===== config.mk =====
export PLATFORM = asap7
export DESIGN_NAME = seg_scan_controller
export DESIGN_NICKNAME = d
export VERILOG_FILES = /design/src/rtl/seg_scan_controller.sv
export SDC_FILE = /design/constraint.sdc
export NUM_CORES = 1
export LEC_CHECK = 0
export ABC_AREA = 1
export BUFFER_PORTS_ARGS = -buffer_cell BUFx2_ASAP7_75t_R
export CELL_PAD_IN_SITES_DETAIL_PLACEMENT = 0
export CELL_PAD_IN_SITES_GLOBAL_PLACEMENT = 1
export CORE_MARGIN = 1
export CORE_UTILIZATION = 45
export CORNER = TC
export DETAILED_ROUTE_END_ITERATION = 8
export HOLD_SLACK_MARGIN = 15.0
export PLACE_DENSITY_LB_ADDON = 0.08
export SLEW_MARGIN = 20
export SYNTH_ARGS = -nofsm -noshare
export SYNTH_HDL_FRONTEND = slang
export SYNTH_SLANG_ARGS = --single-unit
export TNS_END_PERCENT = 10

===== constraint.sdc =====
# times in ps, capacitances in fF
create_clock -name CLK -period 590 [get_ports CLK]
set_input_delay 118 -clock CLK [delete_from_list [all_inputs] [get_ports CLK]]
set_output_delay 118 -clock CLK [all_outputs]
set_load 1 [all_outputs]

===== src/rtl/seg_scan_controller.sv =====
// ----------------------------------------------------------------------------
// seg_scan_controller
//
// Time-multiplexed driver for an 8-digit, common-anode 7-segment display that
// shows the state of a two-dice game.
//
//   digit 0 : die 1 value (dash when out of 1..6)
//   digit 1 : die 2 value (dash when out of 1..6)
//   digit 3 : ones of die1+die2 (blank if either die is invalid)
//   digit 4 : tens of die1+die2 (blank if sum < 10 or either die invalid)
//   digit 7 : status  E (win&lose), blinking P (win), blinking L (lose),
//             r (roll), else blank
//   digits 2, 5, 6 : always blank
//
// Game inputs are sampled once per full 8-digit frame so that a frame never
// mixes old and new values.
//
// Parameters
//   REFRESH_DIV  : clock cycles per digit slot (>= 4)
//   BLINK_FRAMES : full frames per blink half-period (>= 1)
//
// Ports
//   CLK        in   system clock, rising-edge
//   reset      in   synchronous, active-high reset
//   Win        in   game-won level
//   Lose       in   game-lost level
//   Roll       in   awaiting-roll level
//   Dice1[2:0] in   die 1 value
//   Dice2[2:0] in   die 2 value
//   Anode[7:0] out  digit enables, active-low (bit n = digit n), registered
//   Cathode[6:0] out segments {g,f,e,d,c,b,a}, active-low, registered
// ----------------------------------------------------------------------------
module seg_scan_controller #(
    parameter int REFRESH_DIV  = 100000,
    parameter int BLINK_FRAMES = 64
) (
    input  logic       CLK,
    input  logic       reset,
    input  logic       Win,
    input  logic       Lose,
    input  logic       Roll,
    input  logic [2:0] Dice1,
    input  logic [2:0] Dice2,
    output logic [7:0] Anode,
    output logic [6:0] Cathode
);

    localparam int CNT_W = $clog2(REFRESH_DIV);
    localparam int FRM_W = $clog2(BLINK_FRAMES + 1);
    localparam logic [CNT_W-1:0] CNT_LAST = CNT_W'(REFRESH_DIV - 1);
    localparam logic [FRM_W-1:0] FRM_LAST = FRM_W'(BLINK_FRAMES - 1);

    localparam logic [6:0] GLY_BLANK = 7'h7F;
    localparam logic [6:0] GLY_DASH  = 7'h3F;
    localparam logic [6:0] GLY_R     = 7'h2F;
    localparam logic [6:0] GLY_P     = 7'h0C;
    localparam logic [6:0] GLY_L     = 7'h47;
    localparam logic [6:0] GLY_E     = 7'h06;

    // Decimal digit to segment pattern; anything above 9 is blank.
    function automatic logic [6:0] digit_glyph(input logic [3:0] v);
        logic [6:0] g;
        case (v)
            4'd0:    g = 7'h40;
            4'd1:    g = 7'h79;
            4'd2:    g = 7'h24;
            4'd3:    g = 7'h30;
            4'd4:    g = 7'h19;
            4'd5:    g = 7'h12;
            4'd6:    g = 7'h02;
            4'd7:    g = 7'h78;
            4'd8:    g = 7'h00;
            4'd9:    g = 7'h10;
            default: g = GLY_BLANK;
        endcase
        return g;
    endfunction

    function automatic logic die_valid(input logic [2:0] v);
        return (v != 3'd0) && (v != 3'd7);
    endfunction

    function automatic logic [6:0] die_glyph(input logic [2:0] v);
        return die_valid(v) ? digit_glyph({1'b0, v}) : GLY_DASH;
    endfunction

    // Status digit: win&lose is a fault indication and never blinks.
    function automatic logic [6:0] status_glyph(input logic win, input logic lose,
                                                input logic roll, input logic bp);
        logic [6:0] g;
        if (win && lose) begin
            g = GLY_E;
        end else if (win) begin
            g = bp ? GLY_P : GLY_BLANK;
        end else if (lose) begin
            g = bp ? GLY_L : GLY_BLANK;
        end else if (roll) begin
            g = GLY_R;
        end else begin
            g = GLY_BLANK;
        end
        return g;
    endfunction

    logic [CNT_W-1:0] cnt_q, cnt_d;
    logic [2:0]       dig_q, dig_d;
    logic [FRM_W-1:0] frm_q, frm_d;
    logic             bp_q, bp_d;
    logic             win_q, win_d, lose_q, lose_d, roll_q, roll_d;
    logic [2:0]       d1_q, d1_d, d2_q, d2_d;
    logic [7:0]       anode_q, anode_d;
    logic [6:0]       cathode_q, cathode_d;

    logic             tick_s;
    logic             frame_end_s;
    logic [3:0]       sum_s;
    logic [3:0]       ones_s;
    logic             sum_ge10_s;
    logic             dice_ok_s;

    // Next-state logic for prescaler, scan position, blink timing, snapshot and outputs.
    always_comb begin
        cnt_d     = cnt_q;
        dig_d     = dig_q;
        frm_d     = frm_q;
        bp_d      = bp_q;
        win_d     = win_q;
        lose_d    = lose_q;
        roll_d    = roll_q;
        d1_d      = d1_q;
        d2_d      = d2_q;
        anode_d   = 8'hFF;
        cathode_d = GLY_BLANK;

        tick_s      = (cnt_q == CNT_LAST);
        frame_end_s = tick_s && (dig_q == 3'd7);

        // Sum is formed only from the snapshot so the whole frame is coherent.
        sum_s      = {1'b0, d1_q} + {1'b0, d2_q};
        sum_ge10_s = (sum_s >= 4'd10);
        ones_s     = sum_ge10_s ? (sum_s - 4'd10) : sum_s;
        dice_ok_s  = die_valid(d1_q) && die_valid(d2_q);

        if (tick_s) begin
            cnt_d = '0;
            dig_d = dig_q + 3'd1;
        end else begin
            cnt_d = cnt_q + CNT_W'(1);
        end

        if (frame_end_s) begin
            win_d  = Win;
            lose_d = Lose;
            roll_d = Roll;
            d1_d   = Dice1;
            d2_d   = Dice2;
            if (frm_q == FRM_LAST) begin
                frm_d = '0;
                bp_d  = ~bp_q;
            end else begin
                frm_d = frm_q + FRM_W'(1);
            end
        end else begin
            frm_d = frm_q;
        end

        // First two cycles of every slot keep all digits dark to avoid ghosting.
        if (cnt_q < CNT_W'(2)) begin
            anode_d = 8'hFF;
        end else begin
            anode_d = ~(8'd1 << dig_q);
        end

        case (dig_q)
            3'd0:    cathode_d = die_glyph(d1_q);
            3'd1:    cathode_d = die_glyph(d2_q);
            3'd3:    cathode_d = dice_ok_s ? digit_glyph(ones_s) : GLY_BLANK;
            3'd4:    cathode_d = (dice_ok_s && sum_ge10_s) ? digit_glyph(4'd1) : GLY_BLANK;
            3'd7:    cathode_d = status_glyph(win_q, lose_q, roll_q, bp_q);
            default: cathode_d = GLY_BLANK;
        endcase
    end

    // State and output registers with synchronous reset.
    always_ff @(posedge CLK) begin
        if (reset) begin
            cnt_q     <= '0;
            dig_q     <= 3'd0;
            frm_q     <= '0;
            bp_q      <= 1'b1;
            win_q     <= 1'b0;
            lose_q    <= 1'b0;
            roll_q    <= 1'b0;
            d1_q      <= 3'd0;
            d2_q      <= 3'd0;
            anode_q   <= 8'hFF;
            cathode_q <= GLY_BLANK;
        end else begin
            cnt_q     <= cnt_d;
            dig_q     <= dig_d;
            frm_q     <= frm_d;
            bp_q      <= bp_d;
            win_q     <= win_d;
            lose_q    <= lose_d;
            roll_q    <= roll_d;
            d1_q      <= d1_d;
            d2_q      <= d2_d;
            anode_q   <= anode_d;
            cathode_q <= cathode_d;
        end
    end

    assign Anode   = anode_q;
    assign Cathode = cathode_q;

endmodule


# Word-level counts from Yosys, hierarchy flattened
# Memories as Yosys holds them, arrays and structs flattened. A register that Yosys moved wholly into a read port is not among the register bits.
# Index checks and enable logic that the tools add are counted.
# word_totals
inputBits	11
mem_count	3
mem_bits_ro	224
word_cells	61
output_inout_bits	15
reg_bits	52
# op_classes
eq_ne	8
n_mux	17
shifts	1
reduce_logical	12
n_bitwise	2
magnitude_cmp	2
addsub	5
# memory_table
memory	depth	width	rd	rd_ports_with_merged_regs	wr	line_no	rtl
(no name shown)	16	7	1	0	0	63	case (v)
(no name shown)	8	7	1	1	0	63	
(no name shown)	8	7	1	1	0	63	
# op_table
cell	count
$mux W7	9
$pmux W7 S5	1
$add A17 B1 Y17 const B	1
$eq A17 B17 Y1 const B	1
$lt A17 B2 Y1 const B	1
$mux W3	5
$not A8 Y8	1
$shl A1 B3 Y8 const A	1
$add A7 B1 Y7 const B	1
$eq A7 B6 Y1 const B	1
$eq A3 B3 Y1 const B	2
$logic_and A1 B1 Y1	6
$mux W6	1
$ne A3 B3 Y1 const B	2
$reduce_bool A3 Y1	2
$add A3 B3 Y4	1
$ge A4 B4 Y1 const B	1
$mux W4	1
$reduce_or A2 Y1	2
$sub A4 B4 Y4 const B	1
$add A3 B1 Y3 const B	1
$eq A3 B1 Y1 const B	1
$eq A3 B2 Y1 const B	1
$logic_not A3 Y1	1
other kinds (2)	2

# Logic depth before layout (Yosys ltp)
# Gate-level depths: netlist of run 1.
# logic_depth
word_depth	6
ltp_mapped	12

# Worst setup path after synthesis of run 1
# Ideal clock, no wire load.
# synth_timing
path_type	reg-to-reg
from	reg d1_q[0]
to	reg cathode_q[2] (netlist: Cathode[2])
required_ps	572.5
path_slack_ps	209.4
t_arrival_ps	363.1
period_less_slack_ps	380.6
n_path_buf	0
setup_ps	17.5
stages_incl_launch_ff	12
path_cell_list	DFFHQNx1 > INVx1 > NAND2x1 > FAx1 > FAx1 > INVx1 > AND3x1 > AOI21x1 > INVx1 > AND3x1 > OA21x2 > OR3x1
# synth_between
elab_chain_cells	6
elab_cells_between_ends	14
# synth_rtl
element	line_no	rtl
from (decl)	110	logic [2:0] d1_q, d1_d, d2_q, d2_d;
from (signal assigned)	194	d1_q <= 3'd0;
from (signal assigned)	206	d1_q <= d1_d;
$add A3 B3 Y4, or another cell as far along	139	sum_s = {1'b0, d1_q} + {1'b0, d2_q};
$sub A4 B4 Y4, or another cell as far along	141	ones_s = sum_ge10_s ? (sum_s - 4'd10) : sum_s;
$mux W4 / $logic_and A1 B1 Y1 (equally long branches)	141, 142	
$mem_v2 Z16 W7 / $logic_and A1 B1 Y1 (equally long branches)	n/a	
$mux W7 / $mux W3 (equally long branches)	177, 178	
$pmux W7 S5 (*)	174	case (dig_q)
to (signal assigned)	209	cathode_q <= cathode_d;
to (decl)	112	logic [6:0] cathode_q, cathode_d;
# Every way passes the cells marked *; elsewhere a longest branch is shown, timed or not.
# A chain may end at the register's enable or synchronous reset.

# Worst setup path in the final report of run 1
# Ends and elaborated chain as after synthesis.

==> results of run 1 <==
placed cells by master (no fill, tap or decap):
master / synthesis / layout
INVx1_ASAP7_75t_R: 67 / 67
DFFHQNx1_ASAP7_75t_R: 66 / 66
NOR2x1_ASAP7_75t_R: 41 / 41
NAND2x1_ASAP7_75t_R: 40 / 40
AO21x1_ASAP7_75t_R: 28 / 28
AND3x1_ASAP7_75t_R: 28 / 28
BUFx2_ASAP7_75t_R: 3 / 28
AOI21x1_ASAP7_75t_R: 25 / 25
OAI21x1_ASAP7_75t_R: 19 / 19
OA21x2_ASAP7_75t_R: 19 / 19
NAND3x1_ASAP7_75t_R: 13 / 13
OR3x1_ASAP7_75t_R: 12 / 12
NOR2x2_ASAP7_75t_R: 10 / 10
NAND2x2_ASAP7_75t_R: 10 / 10
AND2x2_ASAP7_75t_R: 10 / 10
BUFx4_ASAP7_75t_R: 0 / 9
OR4x1_ASAP7_75t_R: 6 / 6
XOR2x2_ASAP7_75t_R: 4 / 4
AND4x1_ASAP7_75t_R: 4 / 4
INVx3_ASAP7_75t_R: 2 / 3
NAND3x2_ASAP7_75t_R: 3 / 3
NOR3x1_ASAP7_75t_R: 3 / 3
INVx2_ASAP7_75t_R: 3 / 3
NOR3x2_ASAP7_75t_R: 2 / 2
AND5x1_ASAP7_75t_R: 2 / 2
FAx1_ASAP7_75t_R: 2 / 2
BUFx4f_ASAP7_75t_R: 1 / 2
INVx4_ASAP7_75t_R: 1 / 1
INVx5_ASAP7_75t_R: 1 / 1
XNOR2x2_ASAP7_75t_R: 1 / 1
AND4x2_ASAP7_75t_R: 1 / 1
OA211x2_ASAP7_75t_R: 1 / 1
BUFx10_ASAP7_75t_R: 1 / 1
power breakdown:
| group | internal [mW] | switching [mW] | leakage, nW |
|---|---|---|---|
| Clock | 0.0462 | 0.0460 | 1.94 |
| Combinational | 0.00308 | 0.00510 | 37.4 |
| Sequential | 0.132 | 0.000662 | 14.3 |
| Total | 0.182 | 0.0518 | 53.6 |
routing by layer:
metal	wire, um	vias to the layer above
M1	-	1447
M2	388	1843
M3	431	103
M7	0	-
M4	58	23
M6	0	0
M5	26	0
kinds of logic after synthesis:
| group | count (synthesis) |
|---|---|
| simple gates | 185 |
| compound gates | 92 |
| buf+inv | 82 |
| flops | 66 |
| xor+xnor | 5 |
| fa+ha+maj | 2 |
worst paths after layout:
check	startpoint	end	slack, ps	depth (start not counted)
worst max-delay path	d1_q[0]$_SDFFE_PP0P_	Cathode[2]$_SDFF_PP1_	184	11
worst min register to register	cnt_q[10]$_SDFF_PP0_	cnt_q[10]$_SDFF_PP0_	67	1
worst max register to register	d1_q[0]$_SDFFE_PP0P_	Cathode[2]$_SDFF_PP1_	184	11
worst min-delay path	cnt_q[10]$_SDFF_PP0_	cnt_q[10]$_SDFF_PP0_	67	1
through the flow:
step | hold WS [ps] | instances | util | area, um2 | total power, mW
3_5_place_dp | 66.90 | 529 | 0.4877 | 57.46 | 0.1467
5_1_grt | 70.52 | 545 | 0.5017 | 59.11 | 0.2405
2_1_floorplan | 63.68 | 432 | - | 54.28 | 0.1447
3_3_place_gp | 66.75 | 529 | 0.4877 | 57.46 | 0.1467
6_report | 66.98 | 545 | 0.5017 | 59.11 | 0.2334
4_1_cts | 66.92 | 545 | 0.5017 | 59.11 | 0.2349
area by class of cell:
type | count | area [um2]
tap | 80 | 2.333
sequential | 66 | 19.25
clock buffer | 15 | 1.575
inverter | 74 | 3.441
clock inverter | 1 | 0.07290
multi-input combinational | 284 | 30.62
fill | 625 | 58.70
timing repair buffer | 25 | 1.823
worst max-delay path, delay by kind of cell, from the launching register on:
kind	cells	cell delay, ps
compound gates	2	37
fa+ha+maj	2	108
buf+inv	3	81
flops	1	71
simple gates	4	96
==> results.md, run 1 <==
CTS:
- The number of buffers inserted by hold repair at cts is 0.
- The number of setup buffers added after CTS is 0.
- The post-cts resize count is 0.
- CTS placed an instance of BUFx4_ASAP7_75t_R at the clock tree root.
- For the worst-skew pair, the clock arrives at the later sink with an insertion delay of 62 ps.
- The number of buffers between clock root and the deepest sink is 2.
- CTS saw 66 sinks.
- The clock edge transition at the registers on the reported setup and hold paths is 21 ps.
- The deepest level of the CTS H-tree is 3.
- TritonCTS built the clock tree.
- Buffers inserted during clock tree synthesis total 9.

Yosys:
- The leading cell type by number of instances after synthesis is INVx1_ASAP7_75t_R.
- The combinational family with the most area after synthesis is simple AND/OR/NAND/NOR gates.
- The number of nets produced by synthesis is 445.
- The share of synthesized area in the top cell type comes to 0.3546.
- The sequential cell area fraction in the yosys report is 0.3546.
- The adder and majority gate portion of the synthesized area is 0.007521.
- The mean instance size in the synthesized netlist is 0.1257 um2.
- The cell type with the largest total area after synthesis is DFFHQNx1_ASAP7_75t_R.
- Of the total synthesized cell area, the portion taken by AND, OR, NAND and NOR gates is 0.3642.
- The share of synthesized flip-flops with an asynchronous set or reset is 0.
- The total number of yosys warnings is 1.
- Counting every instance in the synthesized netlist gives approximately 430.
- Of the total synthesized cell area, the portion taken by XOR and XNOR cells is 0.01477.
- Synthesis inferred 66 register bits.
- Sorting the synthesized cells by how often they occur yields 67 x INVx1_ASAP7_75t_R, 66 x DFFHQNx1_ASAP7_75t_R, 41 x NOR2x1_ASAP7_75t_R, 40 x NAND2x1_ASAP7_75t_R.
- Yosys attributes the largest share of cell area to DFFHQNx1_ASAP7_75t_R 35%, NOR2x1_ASAP7_75t_R 6.6%, NAND2x1_ASAP7_75t_R 6.4%.
- The synthesized area is between 50 and 60 um2.
- The most used flip-flop cell after synthesis is DFFHQNx1_ASAP7_75t_R.
- The compound-cell area share of the yosys netlist is 0.1775.
- In this run, distinct cell masters in the synthesized netlist total 33.

Die:
- After floorplanning, the core was sized to cover 117.8 um2.
- The initial utilization of the core area, before any placement, comes to 0.4608.
- The floorplan has 40 rows.
- The floorplan step set the die height to 12.98 um.
- The horizontal die dimension is 12.98 um.
- During I/O placement, the number of pins put on the boundary was 26.
- The floorplan step defined a die boundary enclosing ~170 um2.

Drt:
- The number of DRC markers after the initial detailed-route iteration is 52.
- In this run the remaining antenna-violating nets after routing total 0.
- For this run, design rule violations remaining after detail routing come to 0.
- The via count is between 3000 and 4000.
- After detailed routing, the number of vias per cell comes to 6.268.
- The overall routed net length is ~900 um.
- The detail-routed net length per standard cell is 1.659 um.
- The first detailed-routing pass took 3 iterations.

Global routing:
- For this run, global-route usage on M4 was measured as 0.02082.
- The number of global-route vias before repair was 3250.
- For this run, global-route usage on M2 was measured as 0.1622.
- The first global-routing pass estimated 1.507 mm of wire.
- For this run, global-route usage on M3 was measured as 0.1370.
- The maximum number of pins on one net before global-route repair is 20.
- The total global routing overflow is 0.
- The peak-usage layer in the global routing report is M2.
- For this run, the total global-route usage over all layers was measured as 0.07069.

Critical path:
- The worst stage delay on the critical path is a little over 80 ps.
- The arrival time reported for the critical path endpoint is 456 ps.
- The critical path goes through INVx1, NAND2x1, FAx1, FAx1, INVx1, AND3x1, AOI21x1, INVx1, AND3x1, OA21x2, OR3x1.
- The critical path is of the reg -> reg type.
- In this design, the critical path's most frequently occurring cell is INVx1_ASAP7_75t_R.
- The type of element capturing the critical path is a flip-flop.
- STA puts the critical path data required time at 641 ps.
- The worst setup path is launched from a flip-flop.
- The critical path's slowest cell is FAx1_ASAP7_75t_R.
- Of all nets on the critical path, the largest fanout is 5.

Run status:
- The flow ran to the end, and the final reports show no timing, DRC or antenna violations.

Run:
- The tool flagged a number of max-cap violations equal to 0.

STA:
- Setup slack on the critical path of the routed design comes to 184.3 ps.
- The post-route fraction of the period consumed by the critical path is 0.6876.
- Headroom to the max-slew limit came out at 0.6402.
- The highest clock rate is 2465 MHz.
- Setup repair after global routing left no endpoint under its margin.
- The summed negative setup slack over all endpoints is 0 ps.
- For the final database, setup skew stands at around 4 ps.
- The number of failing setup endpoints in the final timing report is 0.
- The number of max-slew violations in the final report is 0.
- The number of hold violations in the final report is 0.
- The final period demand of the worst path is 405.7 ps.
- For the pin with the worst max-slew slack, the measured transition is 115.1 ps.

Worst hold path:
- The class of the worst hold path is reg -> reg.

Finish:
- The antenna diode count is 0.
- The share of cells above drive strength 1 is 0.2344.
- The area growth from synthesis to layout is 8.891%.
- At the end of the flow, the number of nets in the layout was 473.

Placement:
- The worst slack at placement is 183.4 ps.
- The count of buffers inserted at the top-level ports is 25.
- At the end of routability-driven placement, the weighted congestion stood at 0.5495.
- The final HPWL from detailed placement is between 700 and 800 um.

Power and ir drop:
- In this run the static leakage power is 53.64 nW.
- The power density relative to cell area is 3949 mW/mm2.
- The worst-case IR drop observed on VDD is 2.828 mV.
Power figures use the tool's default switching activity.
==> run 2, diff against run 1 <==
==> constraint.sdc (replaced) <==
# times in ps, capacitances in fF
create_clock -name CLK -period 412 [get_ports CLK]
set_input_delay 82.4 -clock CLK [delete_from_list [all_inputs] [get_ports CLK]]
set_output_delay 82.4 -clock CLK [all_outputs]
set_load 1 [all_outputs]
==> run 2 against run 1 <==
  * Global-route usage increased by 0.080 points
  * Critical path depth is the same
  * Clock skew decreased by 0.29 ps
  * Count of clock-buffer cells in the layout unchanged
  * First-iteration DRC count fell by 29%
  * Combinational power increased by 44%
  * Sequential share of layout area is 0.12 points lower
  * Register-to-register slack got worse by 160 ps
  * Largest power group unchanged
==> results.md, run 2 (synthesis results as in run 1) <==
Run status:
- The run finished with clean final reports.

Critical path:
- The arrival time reported for the critical path endpoint came to 434 ps (-22 ps).
- The signal on the critical path passes through INVx1, NAND2x1, FAx1, FAx1, INVx1, AND3x1, AOI21x1, INVx1, AND3x1, OA21x2, OR3x1.
- The endpoint required time on the critical path was 462 ps (-179 ps).
- The type of element launching the critical path is a flip-flop.
- The kind of cell adding the most delay to the critical path is adder cells.
- Counting stages on the worst path, the most repeated cell is INVx1_ASAP7_75t_R.
- The critical path's slowest cell is FAx1_ASAP7_75t_R.
- The total buffers and inverters traversed by the critical path is 3 (unchanged).
- The type of element capturing the critical path is a flip-flop.
- The worst stage delay on the critical path was 82 ps (about the same).
- The critical path start-end classification is reg -> reg.
- The critical-path maximum fanout is 4 (-1).

Power and ir drop:
- The fraction of power spent switching nets is 0.2242 (+0.002303).
- The maximum vdd ir drop is 2.888 mV (+2.1%).
- The cell leakage power is 54.16 nW (+0.98%).
- The switching power was 0.07410 mW (+43%).
- The proportion of power drawn by combinational gates is 0.036 (about the same).
- The power density relative to cell area is 5571 mW/mm2 (+41%).
- The cell-internal power is 0.2563 mW (+41%).
- The post-route total power is 0.3305 mW (+42%).
- The proportion of power drawn by the clock network is 0.388 (-0.007).
- The portion of total power attributed to sequential cells came to 0.576 (+0.006).

Global routing:
- The total global routing overflow was 0 (unchanged).
- The global-route wire length before repair is 1.527 mm (+1.3%).
- The maximum number of pins on one net before global-route repair is 20 (unchanged).
- The overall track demand over capacity in global routing was 0.07149 (+0.0007971).
- The number of global-route vias before repair is 3248 (-0.062%).

STA:
- The clock skew after layout came to 3.722 ps (-0.2918 ps).
- The number of failing setup endpoints in the final timing report was 0 (unchanged).
- The post-route fraction of the period consumed by the critical path is 0.9323 (+0.2448).
- The worst slack on hold paths is 42.25 ps (-24.73 ps).
- The pin slew with the least headroom to its limit is 115.6 ps (+0.4781 ps).
- The normalized max-slew margin was 0.6387 (-0.001494).
- The number of hold violations in the final report is 0 (unchanged).
- The highest clock rate is 2603 MHz (+5.6%).
- The final period demand of the worst path is 384.1 ps (-21.54 ps).
- The summed negative setup slack over all endpoints is 0 ps (unchanged).
- Setup repair after global routing left no endpoint under its margin.
- The number of max-slew violations in the final report came to 0 (unchanged).

Placement:
- The count of buffers inserted at the top-level ports was 25 (unchanged).
- The final HPWL from detailed placement is 725.6 um (-0.27%).
- The routability-driven placement congestion ratio is 0.5288 (-3.8%).

Finish:
- The area taken by multi-input logic gates came to 30.62 um2 (unchanged).
- The share of cells above drive strength 1 is 0.2393 (+0.004908).
- The final-layout fill cell count is 648 (+3.7%).
- The most frequent standard cell in the layout excluding fill and tap cells is INVx1_ASAP7_75t_R.
- The sequential cell area is 19.25 um2 (unchanged).
- The antenna diode count was 0 (unchanged).
- Leaving out fill and tap cells, the most frequent cells in the layout are 67 x INVx1_ASAP7_75t_R, 66 x DFFHQNx1_ASAP7_75t_R, 41 x NOR2x1_ASAP7_75t_R, 40 x NAND2x1_ASAP7_75t_R.
- From synthesis to final layout, the design area changed by 9.294%.
- The number of nets in the finished design came to 476 (+0.63%).

CTS:
- The number of buffers between clock root and the deepest sink was 2 (unchanged).
- The deepest level of the CTS H-tree is 3 (unchanged).
- The CTS tree is done.
- The post-cts resize count was 0 (unchanged).
- The clock latency on the worst-skew pair is 62 ps (about the same).
- The number of sinks on the clock net was 66 (unchanged).
- The CTS buffer count is 9 (unchanged).
- The clock edge transition at the registers on the reported setup and hold paths is 22 ps (about the same).
- CTS placed an instance of BUFx4_ASAP7_75t_R at the clock tree root.
- The number of buffers inserted by hold repair at cts is 0 (unchanged).
- The number of setup buffers added after CTS was 0 (unchanged).

Drt:
- The number of antenna-violating nets in the routed design was 0 (unchanged).
- The average via count per standard cell is 6.135 (-2.1%).
- The post-detailed-route DRC marker count is 0 (unchanged).
- The detail-routed net length per standard cell is 1.650 um (-0.55%).
- The detailed-routing iteration count for the pre-antenna-repair pass is 3 (unchanged).
- The number of DRC markers after the initial detailed-route iteration was 37 (-29%).
- The overall routed net length is 904 um (unchanged).
- The via count came to 3362 (-1.6%).

Die:
- The initial cell density of the core is 0.4608 (unchanged).
- The die area is 168.5 um2 (unchanged).
- The horizontal die dimension is 12.98 um (unchanged).
- The placeable core region is 117.8 um2 (unchanged).
- The number of top-level design ports came to 26 (unchanged).
- The number of placement rows is 40 (unchanged).
- The height of the die is 12.98 um (unchanged).

Run:
- The count of max-cap constraint violations was 0 (unchanged).

Worst hold path:
- The tightest min-delay check is of the in -> reg type.
==> run 2: routing by layer <==
metal | up-vias | global-route usage | wire length [um]
M1 | 1452 | - | -
M2 | 1777 | 0.1679 | 388
M3 | 107 | 0.1377 | 435
M4 | 26 | 0.01962 | 55
M5 | 0 | 0.02521 | 24
M6 | 0 | 0 | 0
M7 | - | 0 | 0
==> run 2: worst reg2reg max path, stage delays in order (launching register included) <==
cell and delay [ps]:
DFFHQNx1_ASAP7_75t_R 56, INVx1_ASAP7_75t_R 20, NAND2x1_ASAP7_75t_R 19, FAx1_ASAP7_75t_R 25, FAx1_ASAP7_75t_R 82, INVx1_ASAP7_75t_R 25, AND3x1_ASAP7_75t_R 31, AOI21x1_ASAP7_75t_R 17
INVx1_ASAP7_75t_R 32, AND3x1_ASAP7_75t_R 30, OA21x2_ASAP7_75t_R 21, OR3x1_ASAP7_75t_R 14
==> run 2: layout make-up <==
type                            instances  share of cell area
Clock inverter                          1            0.001229
Sequential cell                        66              0.3244
Timing Repair Buffer                   28             0.03514
Inverter                               74             0.05800
Tap cell                               80             0.03932
Multi-Input combinational cell        284              0.5161
Clock buffer                           15             0.02580
==> run 2: final timing paths <==
path	from	depth (start not counted)	slack, ps	endpoint
setup / recovery	d1_q[0]$_SDFFE_PP0P_	11	28	Cathode[2]$_SDFF_PP1_
hold reg to reg	cnt_q[10]$_SDFF_PP0_	1	67	cnt_q[10]$_SDFF_PP0_
setup reg to reg	d1_q[0]$_SDFFE_PP0P_	11	28	Cathode[2]$_SDFF_PP1_
hold / removal	Lose	2	42	lose_q$_SDFFE_PP0P_
==> run 2: power by group through the flow <==
stage | logic (mW) | clock network [mW] | registers [mW]
2_1_floorplan | 0.00908 | 0 | 0.198
3_3_place_gp | 0.0119 | 0 | 0.198
3_5_place_dp | 0.0119 | 0 | 0.198
4_1_cts | 0.0120 | 0.131 | 0.190
5_1_grt | 0.0126 | 0.138 | 0.190
6_report | 0.0118 | 0.128 | 0.190
==> run 2: per-stage QoR <==
stage            util  worst slack (ps)  instances  area [um2]
2_1_floorplan       -             31.40        432       54.28
3_3_place_gp   0.4900             36.60        532       57.72
3_5_place_dp   0.4900             30.80        532       57.72
4_1_cts        0.5036             30.91        548       59.33
5_1_grt        0.5036             12.31        548       59.33
6_report       0.5036             27.88        548       59.33
==> run 3, diff against run 2 <==
--- a/config.mk
+++ b/config.mk
@@ -9,7 +9,6 @@
 export BUFFER_PORTS_ARGS = -buffer_cell BUFx2_ASAP7_75t_R
 export CELL_PAD_IN_SITES_DETAIL_PLACEMENT = 0
 export CELL_PAD_IN_SITES_GLOBAL_PLACEMENT = 1
-export CORE_MARGIN = 1
 export CORE_UTILIZATION = 45
 export CORNER = TC
 export DETAILED_ROUTE_END_ITERATION = 8
==> constraint.sdc (replaced) <==
# times in ps, capacitances in fF
create_clock -name CLK -period 412 [get_ports CLK]
set_input_delay 41.2 -clock CLK [delete_from_list [all_inputs] [get_ports CLK]]
set_output_delay 41.2 -clock CLK [all_outputs]
set_load 1 [all_outputs]
==> run 3 against run 2 <==
  * Register-to-register slack barely moved
  * Flip-flop and latch count stayed put
  * Worst hold slack worse by 24 ps
  * Sequential power about the same
  * Maximum frequency hardly changed
  * Global-route usage about the same
  * Core utilization up 0.37 points
  * Critical endpoint unchanged
  * Largest cell class unchanged
==> results.md, run 3 (synthesis results as in run 1) <==
Finish:
- The utilization of the core after routing is 0.5073 (+0.003713).
- The number of nets in the finished design is 482 (+1.3%).
- The most frequent standard cell in the layout excluding fill and tap cells is INVx1_ASAP7_75t_R.
- The final-layout fill cell count came to 647 (-0.15%).
- Compared with the post-synthesis result, the final layout area differs by 10.10%.
- The area taken by multi-input logic gates is 30.62 um2 (unchanged).
- The antenna diode count came to 0 (unchanged).
- The top cell types in the final layout, fill and taps aside, are 67 x INVx1_ASAP7_75t_R, 66 x DFFHQNx1_ASAP7_75t_R, 41 x NOR2x1_ASAP7_75t_R, 40 x NAND2x1_ASAP7_75t_R, 33 x BUFx2_ASAP7_75t_R.
- The sequential cell area is 19.25 um2 (unchanged).
- The share of cells above drive strength 1 is 0.2489 (+0.009629).

Drt:
- The number of DRC markers after the initial detailed-route iteration is 37 (unchanged).
- The overall routed net length came to 906 um (+0.22%).
- The detailed-routing iteration count for the pre-antenna-repair pass is 3 (unchanged).
- The average via count per standard cell is 6.150 (+0.24%).
- The via count came to 3407 (+1.3%).
- The number of antenna-violating nets in the routed design is 0 (unchanged).
- The detail-routed net length per standard cell is 1.635 um (-0.86%).
- The post-detailed-route DRC marker count is 0 (unchanged).

Global routing:
- The total global routing overflow was 0 (unchanged).
- The maximum number of pins on one net before global-route repair is 20 (unchanged).
- The overall track demand over capacity in global routing was 0.07145 (about the same).
- The global-route wire length before repair is 1.527 mm (unchanged).
- The number of global-route vias before repair came to 3251 (+0.092%).

Critical path:
- The startpoint of the worst register-to-register path is d1_q[0]$_SDFFE_PP0P_.
- The total buffers and inverters traversed by the critical path is 3 (unchanged).
- STA classifies the critical path endpoint as a flip-flop.
- The end of the critical path is Cathode[2]$_SDFF_PP1_.
- The critical register-to-register path endpoint is Cathode[2]$_SDFF_PP1_.
- The count of cells along the worst register-to-register path was 11 (unchanged).
- The critical-path maximum fanout came to 4 (unchanged).
- On the critical path, the stage with the largest delay is an instance of FAx1_ASAP7_75t_R.
- The arrival time reported for the critical path endpoint is 434 ps (about the same).
- The most frequent cell on the critical path is INVx1_ASAP7_75t_R.
- The critical path start-end classification is reg -> reg.
- Traced cell by cell, the critical path runs through INVx1, NAND2x1, FAx1, FAx1, INVx1, AND3x1, AOI21x1, INVx1, AND3x1, OA21x2, OR3x1.
- The slack of the worst reg-to-reg path was 28 ps (about the same).
- The endpoint required time on the critical path is 462 ps (about the same).
- The worst setup path startpoint is d1_q[0]$_SDFFE_PP0P_.
- The worst stage delay on the critical path came to 82 ps (about the same).
- The critical path depth is 11 (unchanged).
- The type of element launching the critical path is a flip-flop.
- The kind of cell adding the most delay to the critical path is adder cells.

CTS:
- The CTS buffer count came to 9 (unchanged).
- The number of sinks on the clock net is 66 (unchanged).
- TritonCTS built the clock tree.
- The clock edge transition at the registers on the reported setup and hold paths is 21 ps (about the same).
- The deepest level of the CTS H-tree is 3 (unchanged).
- The number of buffers between clock root and the deepest sink was 2 (unchanged).
- The clock root buffer master is BUFx4_ASAP7_75t_R.
- The clock latency on the worst-skew pair is 62 ps (about the same).

Run:
- The count of max-cap constraint violations is 0 (unchanged).

Power and ir drop:
- The cell-internal power is 0.2570 mW (+0.27%).
- The post-route total power is 0.3313 mW (+0.25%).
- The fraction of power spent switching nets came to 0.2240 (about the same).
- The portion of total power attributed to sequential cells was 0.575 (about the same).
- The maximum vdd ir drop was 2.891 mV (+0.11%).
- The power density relative to cell area is 5543 mW/mm2 (-0.49%).
- The proportion of power drawn by combinational gates is 0.038 (+0.002).
- The cell leakage power is 54.57 nW (+0.76%).
- The switching power came to 0.07421 mW (+0.15%).
- The proportion of power drawn by the clock network is 0.387 (about the same).

STA:
- The post-route fraction of the period consumed by the critical path is 0.9320 (about the same).
- The setup slack of the critical path after layout is 28.02 ps (+0.1413 ps).
- The pin slew with the least headroom to its limit was 115.8 ps (+0.1918 ps).
- The highest clock rate is 2604 MHz (about the same).
- The number of max-slew violations in the final report is 0 (unchanged).
- The clock skew after layout was 3.835 ps (+0.1127 ps).
- Setup repair after global routing left no endpoint under its margin.
- The number of hold violations in the final report is 0 (unchanged).
- The normalized max-slew margin came to 0.6381 (about the same).
- The summed negative setup slack over all endpoints was 0 ps (unchanged).
- The final period demand of the worst path is 384.0 ps (-0.1413 ps).
- The number of failing setup endpoints in the final timing report is 0 (unchanged).
- The worst slack on hold paths came to 18.25 ps (-24.01 ps).

Placement:
- The final HPWL from detailed placement is 725.6 um (unchanged).
- The routability-driven placement congestion ratio came to 0.5288 (unchanged).
- The count of buffers inserted at the top-level ports is 25 (unchanged).
- The worst slack at placement was 30.80 ps (unchanged).

Die:
- The height of the die is 12.98 um (unchanged).
- The placeable core region is 117.8 um2 (unchanged).
- The initial cell density of the core is 0.4608 (unchanged).
- The number of placement rows is 40 (unchanged).
- The horizontal die dimension came to 12.98 um (unchanged).
- The die area is 168.5 um2 (unchanged).
- The number of top-level design ports is 26 (unchanged).

Run status:
- The flow ran to the end, and the final reports show no timing, DRC or antenna violations.

Worst hold path:
- The class of the worst hold path is in -> reg.
## run 3: changes by cell type in the layout (fill, tap and decap cells not counted)
| cell | previous run | this run |
|---|---|---|
| BUFx2_ASAP7_75t_R | 27 | 33 |
## run 3: how the worst min path moves through the flow
stage,to,depth (start not counted),slack (ps),from
2_1_floorplan,lose_q$_SDFFE_PP0P_,1,52,Lose
6_report,d2_q[0]$_SDFFE_PP0P_,3,18,Dice2[0]
4_1_cts,lose_q$_SDFFE_PP0P_,3,16,Lose
3_5_place_dp,cnt_q[10]$_SDFF_PP0_,1,67,cnt_q[10]$_SDFF_PP0_
5_1_grt,d2_q[0]$_SDFFE_PP0P_,3,15,Dice2[0]
3_3_place_gp,cnt_q[10]$_SDFF_PP0_,1,67,cnt_q[10]$_SDFF_PP0_
## run 3: through the flow
stage,instance area (um2),std cells
finish,59.76,554
global route,59.76,554
CTS,59.54,551
detailed placement,57.72,532
global placement,57.72,532
floorplan,54.28,432
## run 3: metal layers
layer,vias to the layer above,track usage,wire [um]
M7,-,0,0
M6,0,0,0
M5,0,0.02521,23
M4,26,0.01962,55
M3,110,0.1374,438
M2,1807,0.1682,388
M1,1464,-,-
## run 3: what timing repair did
| action | 4_1_cts | 5_1_grt |
|---|---|---|
| setup endpoints to repair | 0 | 0 |
| resized for setup | 0 | 0 |
| setup buffers | 0 | 0 |
| endpoints found under the hold margin | 3 | 3 |
| hold buffers | 3 | 3 |
## run 3: final cells by class
type | count | area share
Inverter | 74 | 0.05758
Tap cell | 80 | 0.03903
Multi-Input combinational cell | 284 | 0.5123
Sequential cell | 66 | 0.3220
Clock inverter | 1 | 0.001220
Clock buffer | 15 | 0.02562
Timing Repair Buffer | 34 | 0.04221
## run 3: worst min-delay path, stage by stage
cell and delay [ps]:
BUFx2_ASAP7_75t_R 17, NAND3x1_ASAP7_75t_R 15, AOI21x1_ASAP7_75t_R 19
## run 3: power groups by stage
stage                     combinational, mW  clock [mW]  sequential (mW)
after detailed placement             0.0119           0            0.198
final                                0.0127       0.128            0.190
after global placement               0.0119           0            0.198
after CTS                            0.0125       0.131            0.190
after floorplan                     0.00908           0            0.198
after global routing                 0.0135       0.138            0.190
